## src/rtl/fib_seq_ctrl_if.sv

```systemverilog
// Request/response bundle for the Fibonacci term sequencer.
// The master issues start/n; the slave returns status and result.
interface fib_seq_ctrl_if #(
  parameter int SIZE = 16,
  parameter int NW   = 6
);
  logic            start;
  logic [NW-1:0]   n;
  logic            ready;
  logic            busy;
  logic            done;
  logic [SIZE-1:0] result;
  logic            overflow;
  logic [1:0]      mux_sel;

  modport master (
    output start, n,
    input  ready, busy, done, result, overflow, mux_sel
  );

  modport slave (
    input  start, n,
    output ready, busy, done, result, overflow, mux_sel
  );
endinterface

```

## src/rtl/fib_seq_ctrl.sv

```systemverilog
// Iterative Fibonacci sequencer: computes F(n) mod 2^SIZE
// with a four-state FSM and a sticky overflow flag.
module fib_seq_ctrl #(
  parameter int SIZE = 16,
  parameter int NW   = 6
) (
  input  logic         clk,
  input  logic         rst,
  fib_seq_ctrl_if.slave bus
);

  localparam logic [1:0] IDLE = 2'd0;
  localparam logic [1:0] INIT = 2'd1;
  localparam logic [1:0] CALC = 2'd2;
  localparam logic [1:0] DONE = 2'd3;

  localparam logic [1:0] SEL_ZERO = 2'b00;
  localparam logic [1:0] SEL_ONE  = 2'b01;
  localparam logic [1:0] SEL_SUM  = 2'b10;
  localparam logic [1:0] SEL_HOLD = 2'b11;

  logic [1:0]      state;
  logic [1:0]      state_nx;
  logic [1:0]      sel;
  logic [SIZE-1:0] a;
  logic [SIZE-1:0] b;
  logic [SIZE-1:0] a_nx;
  logic [SIZE-1:0] res_q;
  logic [NW-1:0]   cnt;
  logic            sticky;
  logic            ovf_q;
  logic [SIZE:0]   sum;
  logic            last;

  assign sum  = {1'b0, a} + {1'b0, b};
  assign last = (cnt == NW'(1));

  // A-source select follows the state directly
  always_comb begin
    sel = SEL_HOLD;
    unique case (state)
      INIT:    sel = SEL_ZERO;
      CALC:    sel = SEL_SUM;
      default: sel = SEL_HOLD;
    endcase
  end

  // A-source mux; the previous sum is already sitting in B
  always_comb begin
    a_nx = a;
    unique case (sel)
      SEL_ZERO: a_nx = '0;
      SEL_ONE:  a_nx = SIZE'(1);
      SEL_SUM:  a_nx = b;
      default:  a_nx = a;
    endcase
  end

  // Next-state logic
  always_comb begin
    state_nx = state;
    unique case (state)
      IDLE: if (bus.start) state_nx = INIT;
      INIT: state_nx = (cnt != '0) ? CALC : DONE;
      CALC: if (last) state_nx = DONE;
      default: state_nx = IDLE;
    endcase
  end

  // State, datapath and result registers
  always_ff @(posedge clk) begin
    if (rst) begin
      state  <= IDLE;
      a      <= '0;
      b      <= '0;
      cnt    <= '0;
      sticky <= 1'b0;
      res_q  <= '0;
      ovf_q  <= 1'b0;
    end else begin
      state <= state_nx;
      a     <= a_nx;
      unique case (state)
        IDLE: begin
          if (bus.start) cnt <= bus.n;
        end
        INIT: begin
          b      <= SIZE'(1);
          sticky <= 1'b0;
        end
        CALC: begin
          b   <= sum[SIZE-1:0];
          cnt <= cnt - NW'(1);
          // final step computes F(n+1); its carry is irrelevant
          if (sum[SIZE] && !last) sticky <= 1'b1;
        end
        default: begin
          res_q <= a;
          ovf_q <= sticky;
        end
      endcase
    end
  end

  assign bus.ready    = (state == IDLE);
  assign bus.busy     = (state == INIT) || (state == CALC);
  assign bus.done     = (state == DONE);
  assign bus.mux_sel  = sel;
  assign bus.result   = (state == DONE) ? a : res_q;
  assign bus.overflow = (state == DONE) ? sticky : ovf_q;

endmodule

```

## src/flat_wrapper.sv

```systemverilog
// flat-port wrapper written by rule: the top's interface ports become plain ports
module fib_seq_ctrl_flat 
#(
  parameter int SIZE = 16,
  parameter int NW   = 6
)
  (clk, rst, bus_start, bus_n, bus_ready, bus_busy, bus_done, bus_result, bus_overflow, bus_mux_sel);
  fib_seq_ctrl_if #(.SIZE(SIZE), .NW(NW)) bus_i ();
  input  logic clk;
  input  logic rst;
  input wire logic [$bits(bus_i.start)-1:0] bus_start;
  input wire logic [$bits(bus_i.n)-1:0] bus_n;
  output wire logic [$bits(bus_i.ready)-1:0] bus_ready;
  output wire logic [$bits(bus_i.busy)-1:0] bus_busy;
  output wire logic [$bits(bus_i.done)-1:0] bus_done;
  output wire logic [$bits(bus_i.result)-1:0] bus_result;
  output wire logic [$bits(bus_i.overflow)-1:0] bus_overflow;
  output wire logic [$bits(bus_i.mux_sel)-1:0] bus_mux_sel;
  assign bus_i.start = bus_start;
  assign bus_i.n = bus_n;
  assign bus_ready = bus_i.ready;
  assign bus_busy = bus_i.busy;
  assign bus_done = bus_i.done;
  assign bus_result = bus_i.result;
  assign bus_overflow = bus_i.overflow;
  assign bus_mux_sel = bus_i.mux_sel;
  fib_seq_ctrl #(.SIZE(SIZE), .NW(NW)) u_core (.clk(clk), .rst(rst), .bus(bus_i));
endmodule
```

## config.mk

```make
export PLATFORM = asap7
export DESIGN_NAME = fib_seq_ctrl_flat
export DESIGN_NICKNAME = d
export VERILOG_FILES = /design/src/rtl/fib_seq_ctrl_if.sv /design/src/rtl/fib_seq_ctrl.sv /design/src/flat_wrapper.sv
export SDC_FILE = /design/constraint.sdc
export NUM_CORES = 1
export LEC_CHECK = 0
export ABC_AREA = 1
export BUFFER_PORTS_ARGS = -buffer_cell BUFx2_ASAP7_75t_R
export CELL_PAD_IN_SITES_DETAIL_PLACEMENT = 1
export CELL_PAD_IN_SITES_GLOBAL_PLACEMENT = 1
export CORE_UTILIZATION = 43
export CORNER = BC
export DETAILED_ROUTE_END_ITERATION = 7
export HOLD_SLACK_MARGIN = 8.0
export PLACE_DENSITY_LB_ADDON = 0.1
export SYNTH_ARGS = -nofsm -noshare
export SYNTH_HDL_FRONTEND = slang
export SYNTH_SLANG_ARGS = --single-unit
export TNS_END_PERCENT = 50
```

## constraint.sdc

```tcl
# times in ps, capacitances in fF
create_clock -name clk -period 210 [get_ports clk]
set_input_delay 63 -clock clk [delete_from_list [all_inputs] [get_ports clk]]
set_output_delay 63 -clock clk [all_outputs]
set_load 0.5 [all_outputs]
```

==> impl_results.md, run 1 <==
* Post-DRT Antenna Nets at 0
* Final Cell Area at between 60 and 70 um2
* Max-capacitance violation count at 0
* Starting Density at 43.7%
* Die height at 13.2 um
* Latest clock arrival within the worst-skew pair at between 40 and 50 ps
* Final WS setup at -28.0 ps
* Leak Pwr at 41.3 nW
* Failing checks: negative setup slack
* P&R area growth vs syn at 14.6%
* Avg Inst Size Synth at 0.119 um2
* CTS tree: built
* Setup CP Type: reg -> out
* First-pass GRT wire length at 1690 um
* Routed wire length at 1010 um
* Req. time, crit path at ~150 ps
* Top FF cell, synth: DFFHQNx1
* M2 WL at 430 um
* Total vias in the final route at ~3.7k
* Share of layout cells above drive strength 1 at a little over a third
* Longest Clk Path Bufs at 2
* Max incr delay on CP at roughly 48 ps
* Worst Hold Margin at about 40 ps
* Status: finished with violations
* Synth async-reset ratio at 0%
* Final Cycle Share at 113%
* Peak supply drop at 9.15 mV
* HP Class: in -> reg
* CTS clk-pin slew, worst paths at between 10 and 15 ps
* FF+latch count, synth at between 50 and 60
* Tmin final at ~240 ps
* M4 routed WL at 40 um
* Power Total at a little over 0.001 W
* DRC viols at 0
* Family with the most delay on the worst path: flip-flops
* Total CTS buffers at 9
* Max-slew headroom at 81.2%
* TritonCTS Sinks at a little under 60
* Final global-route overflow total at 0
* WL M3 at around 510 um
* Cell taking the most area after synthesis: DFFHQNx1
* N_diodes at 0
* CP max stage cell: DFFHQNx2
* Dpl hpwl at 764 um
* Clk root buf: BUFx4
* Clock skew at between 2 and 3 ps
* Placed cell area at between 50 and 60 um2
* Setup crit start kind: flop
* CP Data Arrival Time at approximately 180 ps
* Critical path peak fanout at 16
* Final net count at 515
* Syn Std Cell Area at 54.1 um2
* Placement row count at between 40 and 50
* Unrepaired setup endpoints after global routing: true
* Yosys top cell area share at ~31%
* Largest net degree at the start of global routing at 27
* Largest cells by area after synthesis: DFFHQNx1 31%, AOI21x1 8.2%, AND2x2 7.8%
* CP endpoint kind: output pin
* Die area at 175 um2
* Sequential area share after synthesis at 31.3%
* Netlist cell types at 34
* Chip width at roughly 13 um
* Routability Congestion at between 0.5 and 0.6
* Vias per Instance at ~6.2
* Worst-margin pin slew at 60.2 ps
* Ports at 31
* CTS H-tree depth at 3
* Critical Path, Cell by Cell: NOR2x2 > BUFx6f > NOR2x1 > AO21x1 > BUFx3
* Number of warnings issued by yosys at 1
* Syn nets at approximately 460
* GR Util All Layers at between 7 and 8%
* Drt wl/cell at 1.72 um
* Number of port buffers at 30
* Synth cell count leaders: 58 x DFFHQNx1, 58 x INVx1, 48 x AND2x2, 46 x NAND2x1, 44 x NOR2x1
* Pwr/cell area at ~16000 mW/mm2
* Final Hold Fails at 0
* CP bufs+invs at 2
* Number of global-route vias before repair at between 3k and 4k
* Mapped Cells at between 400 and 500
* Initial DRC count at 46
* Core footprint at 124 um2
* Router iterations before antenna repair at 2
* Final setup fails at 22
* Slew Limit Fails at 0
* Fmax at between 4 and 5 GHz
* Final setup TNS at -509 ps
## worst paths after layout
path / from / endpoint / slack [ps] / depth (start not counted)
hold reg to reg: u_core.res_q[0] / u_core.res_q[0] / 49 / 2
setup / recovery: u_core.state[0] / bus_result[13] / -28 / 5
hold / removal: bus_n[4] / u_core.cnt[4] / 40 / 4
setup reg to reg: u_core.a[0] / u_core.b[14] / 7 / 10
## state kept, by name (all words and copies together), names as in the netlist
name	cells
u_core.a	16
u_core.b	16
u_core.cnt	6
u_core.ovf_q	1
u_core.res_q	16
u_core.state	2
u_core.sticky	1
## power breakdown
part	switching (W)	leakage, nW	internal, W
sequential	0.0000123	9.63	0.000437
clock	0.000147	1.09	0.000158
combinational	0.000134	30.6	0.000119
total	0.000294	41.3	0.000714
## metrics by stage
stage / utilization (%) / setup WS (ps) / cells
2_1_floorplan: - / 2.02 / 454
3_5_place_dp: 47.8 / 5.49 / 568
6_report: 50.1 / -28.0 / 590
4_1_cts: 49.8 / -29.7 / 589
5_1_grt: 50.1 / -37.9 / 590
3_3_place_gp: 47.8 / 8.29 / 568
## repair_timing
action / 4_1_cts / 5_1_grt
hold buffers: 0 / 0
gates resized for setup: 17 / 8
endpoints found under the setup margin: 22 / 24
setup buffers: 7 / 1
pin swaps: 2 / 2
## layout make-up
cell class	instances	area, um2
Clock buffer	14	1.44
Multi-Input combinational cell	311	32.7
Inverter	69	3.27
Fill cell	904	61.7
Tap cell	82	2.39
Timing Repair Buffer	56	5.34
Sequential cell	58	16.9
## tightest hold or removal path, cell delays in order
cell and delay, ps:
BUFx2 10, INVx1 4, AO21x1 13, AOI21x1 7
## cells in the final DEF (no fill, tap or decap), types with 22 or more instances in the layout
cell      count
AO21x1       30
BUFx2        22
NAND2x1      45
NOR2x1       44
AOI21x1      38
DFFHQNx1     56
AND2x2       47
INVx1        58
BUFx3        28
OAI21x1      25
## logic make-up after synthesis
family,after synthesis,synth area share (%)
AO/OA/AOI/OAI,130,26.6
XOR/XNOR,19,5.71
adder cells (fa/ha/maj),2,0.620
buffers and inverters,85,8.62
flip-flops,58,31.3
AND/OR/NAND/NOR,160,27.2
## per-layer routing
metal  part of all wire (%)  up-vias  track usage, %
M6                        0        0               0
M3                       50       84            15.4
M5                      3.0        0            3.14
M2                       42     2029            16.5
M4                      4.0       30            1.97
M7                        0        -               0
M1                        -     1537               -
(Power assumes the default switching activity.)
==> inputs of run 2 (changes only) <==
--- a/config.mk
+++ b/config.mk
@@ -7,6 +7,7 @@
 export LEC_CHECK = 0
 export ABC_AREA = 1
 export BUFFER_PORTS_ARGS = -buffer_cell BUFx2_ASAP7_75t_R
+export CAP_MARGIN = 40
 export CELL_PAD_IN_SITES_DETAIL_PLACEMENT = 1
 export CELL_PAD_IN_SITES_GLOBAL_PLACEMENT = 1
 export CORE_UTILIZATION = 43
==> constraint.sdc (replaced) <==
# times in ps, capacitances in fF
create_clock -name clk -period 205 [get_ports clk]
set_input_delay 61.5 -clock clk [delete_from_list [all_inputs] [get_ports clk]]
set_output_delay 61.5 -clock clk [all_outputs]
set_load 0.5 [all_outputs]
==> run 2 against run 1 <==
The flow still finishes with violations (negative setup slack). Non-clock buffer count down 4. Flip-flop and latch count did not move. Sequential power rose by 3%. Clock power rose by 29%. Combinational power shrank 9.8%. Register-to-register slack about the same. Final area is 0.73% lower. Cell count is 0.51% lower. First-iteration DRC count decreased by 43%. Wire length increased by 2.0%. Critical path type unchanged. Largest cell class unchanged. Highest routed layer unchanged.
==> impl_results.md, run 2 (synthesis results as in run 1) <==
* Final WS setup at -35.7 ps (-7.72 ps)
* Setup crit start kind: flop
* Peak supply drop at 9.27 mV (+1.3%)
* HP Class: in -> reg
* Unrepaired setup endpoints after global routing: true
* Family with the most delay on the worst path: flip-flops
* Number of port buffers at 30 (unchanged)
* Max-slew headroom at 81.2% (about the same)
* TritonCTS Sinks at 58 (unchanged)
* P&R area growth vs syn at 13.8%
* Placement row count at 41 (unchanged)
* GR Util All Layers at 7.81% (+0.26 points)
* Failing checks: negative setup slack
* Pwr/cell area at 17600 mW/mm2 (+8.3%)
* Final net count at 511 (-0.78%)
* Drt wl/cell at 1.76 um (+2.5%)
* R2R cell count at 10 (unchanged)
* Clk root buf: BUFx4
* Ports at 31 (unchanged)
* Final Cycle Share at 117%
* Fmax at 4.15 GHz
* Post-Layout Cell Count at 587 (-0.51%)
* Sequential cell area at 16.9 um2 (unchanged)
* CP Data Arrival Time at 179 ps (+4 ps)
* Critical Path, Cell by Cell: NOR2x2 > BUFx6f > NOR2x1 > AO21x1 > BUFx3
* CP bufs+invs at 2 (unchanged)
* Chip width at 13.2 um (unchanged)
* Initial DRC count at 26 (-43%)
* Vias per Instance at 6.15 (-1.4%)
* Multi-input logic area at 32.6 um2 (-0.18%)
* CTS H-tree depth at 3 (unchanged)
* Largest net degree at the start of global routing at 27 (unchanged)
* Leak Pwr at 40.7 nW (-1.6%)
* Final setup TNS at -659 ps (-150 ps)
* Clock skew at 2.12 ps (-0.398 ps)
* Core footprint at 124 um2 (unchanged)
* Longest Clk Path Bufs at 2 (unchanged)
* Most frequent cells in the layout: 58 x INVx1, 56 x DFFHQNx1, 47 x AND2x2
* Die height at 13.2 um (unchanged)
* Commonest non-fill, non-tap cell in the layout: INVx1
* Worst Hold Path EP: u_core.cnt[4]
* Number of global-route vias before repair at 3686 (-1.9%)
* Reg2Reg Launch Point: u_core.a[1]
* Worst-margin pin slew at 60.3 ps (+0.0410 ps)
* Tmin final at between 200 and 250 ps
* First-pass GRT wire length at 1730 um (+2.0%)
* Routed wire length at 1030 um (+2.0%)
* Final setup fails at 22 (unchanged)
* Latest clock arrival within the worst-skew pair at 47 ps (about the same)
* CTS tree: built
* Register-to-register setup slack at 6 ps (about the same)
* Slew Limit Fails at 0 (unchanged)
* Total vias in the final route at 3610 (-1.9%)
* Fill cells at 872 (-3.5%)
* Worst hold stages at 4 (unchanged)
* CP max stage cell: DFFHQNx2
* Starting Density at 43.7% (unchanged)
* Post-DRT Antenna Nets at 0 (unchanged)
* Reg-to-reg endpoint: u_core.b[14]
* Final Hold Fails at 0 (unchanged)
* Total CTS buffers at 9 (unchanged)
* Max-capacitance violation count at 0 (unchanged)
* Die area at 175 um2 (unchanged)
* Largest registers: u_core.a x16, u_core.b x16, u_core.res_q x16
* Req. time, crit path at 144 ps (-4 ps)
* Post-CTS Hold Fix Bufs at 0 (unchanged)
* CTS clk-pin slew, worst paths at 15 ps (about the same)
* Final global-route overflow total at 0 (unchanged)
* Critical path peak fanout at 16 (unchanged)
* Setup CP Type: reg -> out
* N_diodes at 0 (unchanged)
* CP endpoint kind: output pin
* Share of layout cells above drive strength 1 at 34.9% (-0.58 points)
* Max incr delay on CP at 50 ps (+2 ps)
* Placed cells at 569 (+0.18%)
* Routability Congestion at 0.531 (+2.9%)
* Status: finished with violations
* Hold path startpoint: bus_n[4]
* DRC viols at 0 (unchanged)
* Dpl hpwl at 774 um (+1.3%)
* Router iterations before antenna repair at 3 (+1)
==> run 2: changes by cell type in the layout (fill, tap and decap cells not counted), sizes merged <==
cell,before,now
BUF,70,67
==> run 2: metal layers <==
layer  routed length [um]  vias up  GRT usage (%)
M1                      -     1530              -
M2                    437     1963           16.4
M3                    522       85           16.4
M4                     41       32           2.12
M5                     31        0           3.26
M6                      0        0              0
M7                      0        -              0
==> run 2: power breakdown <==
group	total, W	internal [W]	switching [W]
logic	0.000229	0.0000999	0.000129
clock network	0.000393	0.000232	0.000162
registers	0.000461	0.000447	0.0000136
total	0.00108	0.000778	0.000305
==> run 2: cell type report <==
cell class	count	share of cell area [%]
well taps	82	3.88
inverters	69	5.23
multi-input cells	311	52.9
repair buffers	52	7.32
clock buffers	15	3.13
flip-flops and latches	58	27.5
==> run 2: what timing repair did <==
action | in CTS | in global routing
pin swaps | 1 | 3
setup endpoints to repair | 22 | 28
gates cloned | 1 | 0
setup buffers | 2 | 0
resized for setup | 17 | 0
==> run 2: how the worst max path moves through the flow <==
| stage | start | endpoint | slack [ps] | cells past startpoint |
|---|---|---|---|---|
| 2_1_floorplan | u_core.a[0] | u_core.b[10] | -0.5 | 10 |
| 3_3_place_gp | u_core.b[0] | u_core.b[10] | 9 | 10 |
| 3_5_place_dp | u_core.b[0] | u_core.b[10] | 5 | 10 |
| 4_1_cts | u_core.state[0] | bus_result[9] | -38 | 5 |
| 5_1_grt | u_core.state[0] | bus_result[5] | -44 | 5 |
| 6_report | u_core.state[0] | bus_result[11] | -36 | 5 |
==> run 2: through the flow <==
stage / worst slack, ps / hold slack (ps) / util (%) / area [um2] / total power [W]
floorplan: -0.544 / 46.9 / - / 54.1 / 0.000656
global placement: 8.87 / 47.3 / 47.7 / 59.0 / 0.000694
detailed placement: 4.66 / 48.9 / 47.7 / 59.0 / 0.000696
CTS: -37.7 / 36.3 / 49.8 / 61.6 / 0.00109
global route: -44.4 / 35.6 / 49.8 / 61.6 / 0.00112
finish: -35.7 / 38.0 / 49.8 / 61.6 / 0.00108
==> run 2: tightest hold or removal path: stages <==
cell and delay [ps]:
BUFx2 10, INVx1 4, AO21x1 13, AOI21x1 7
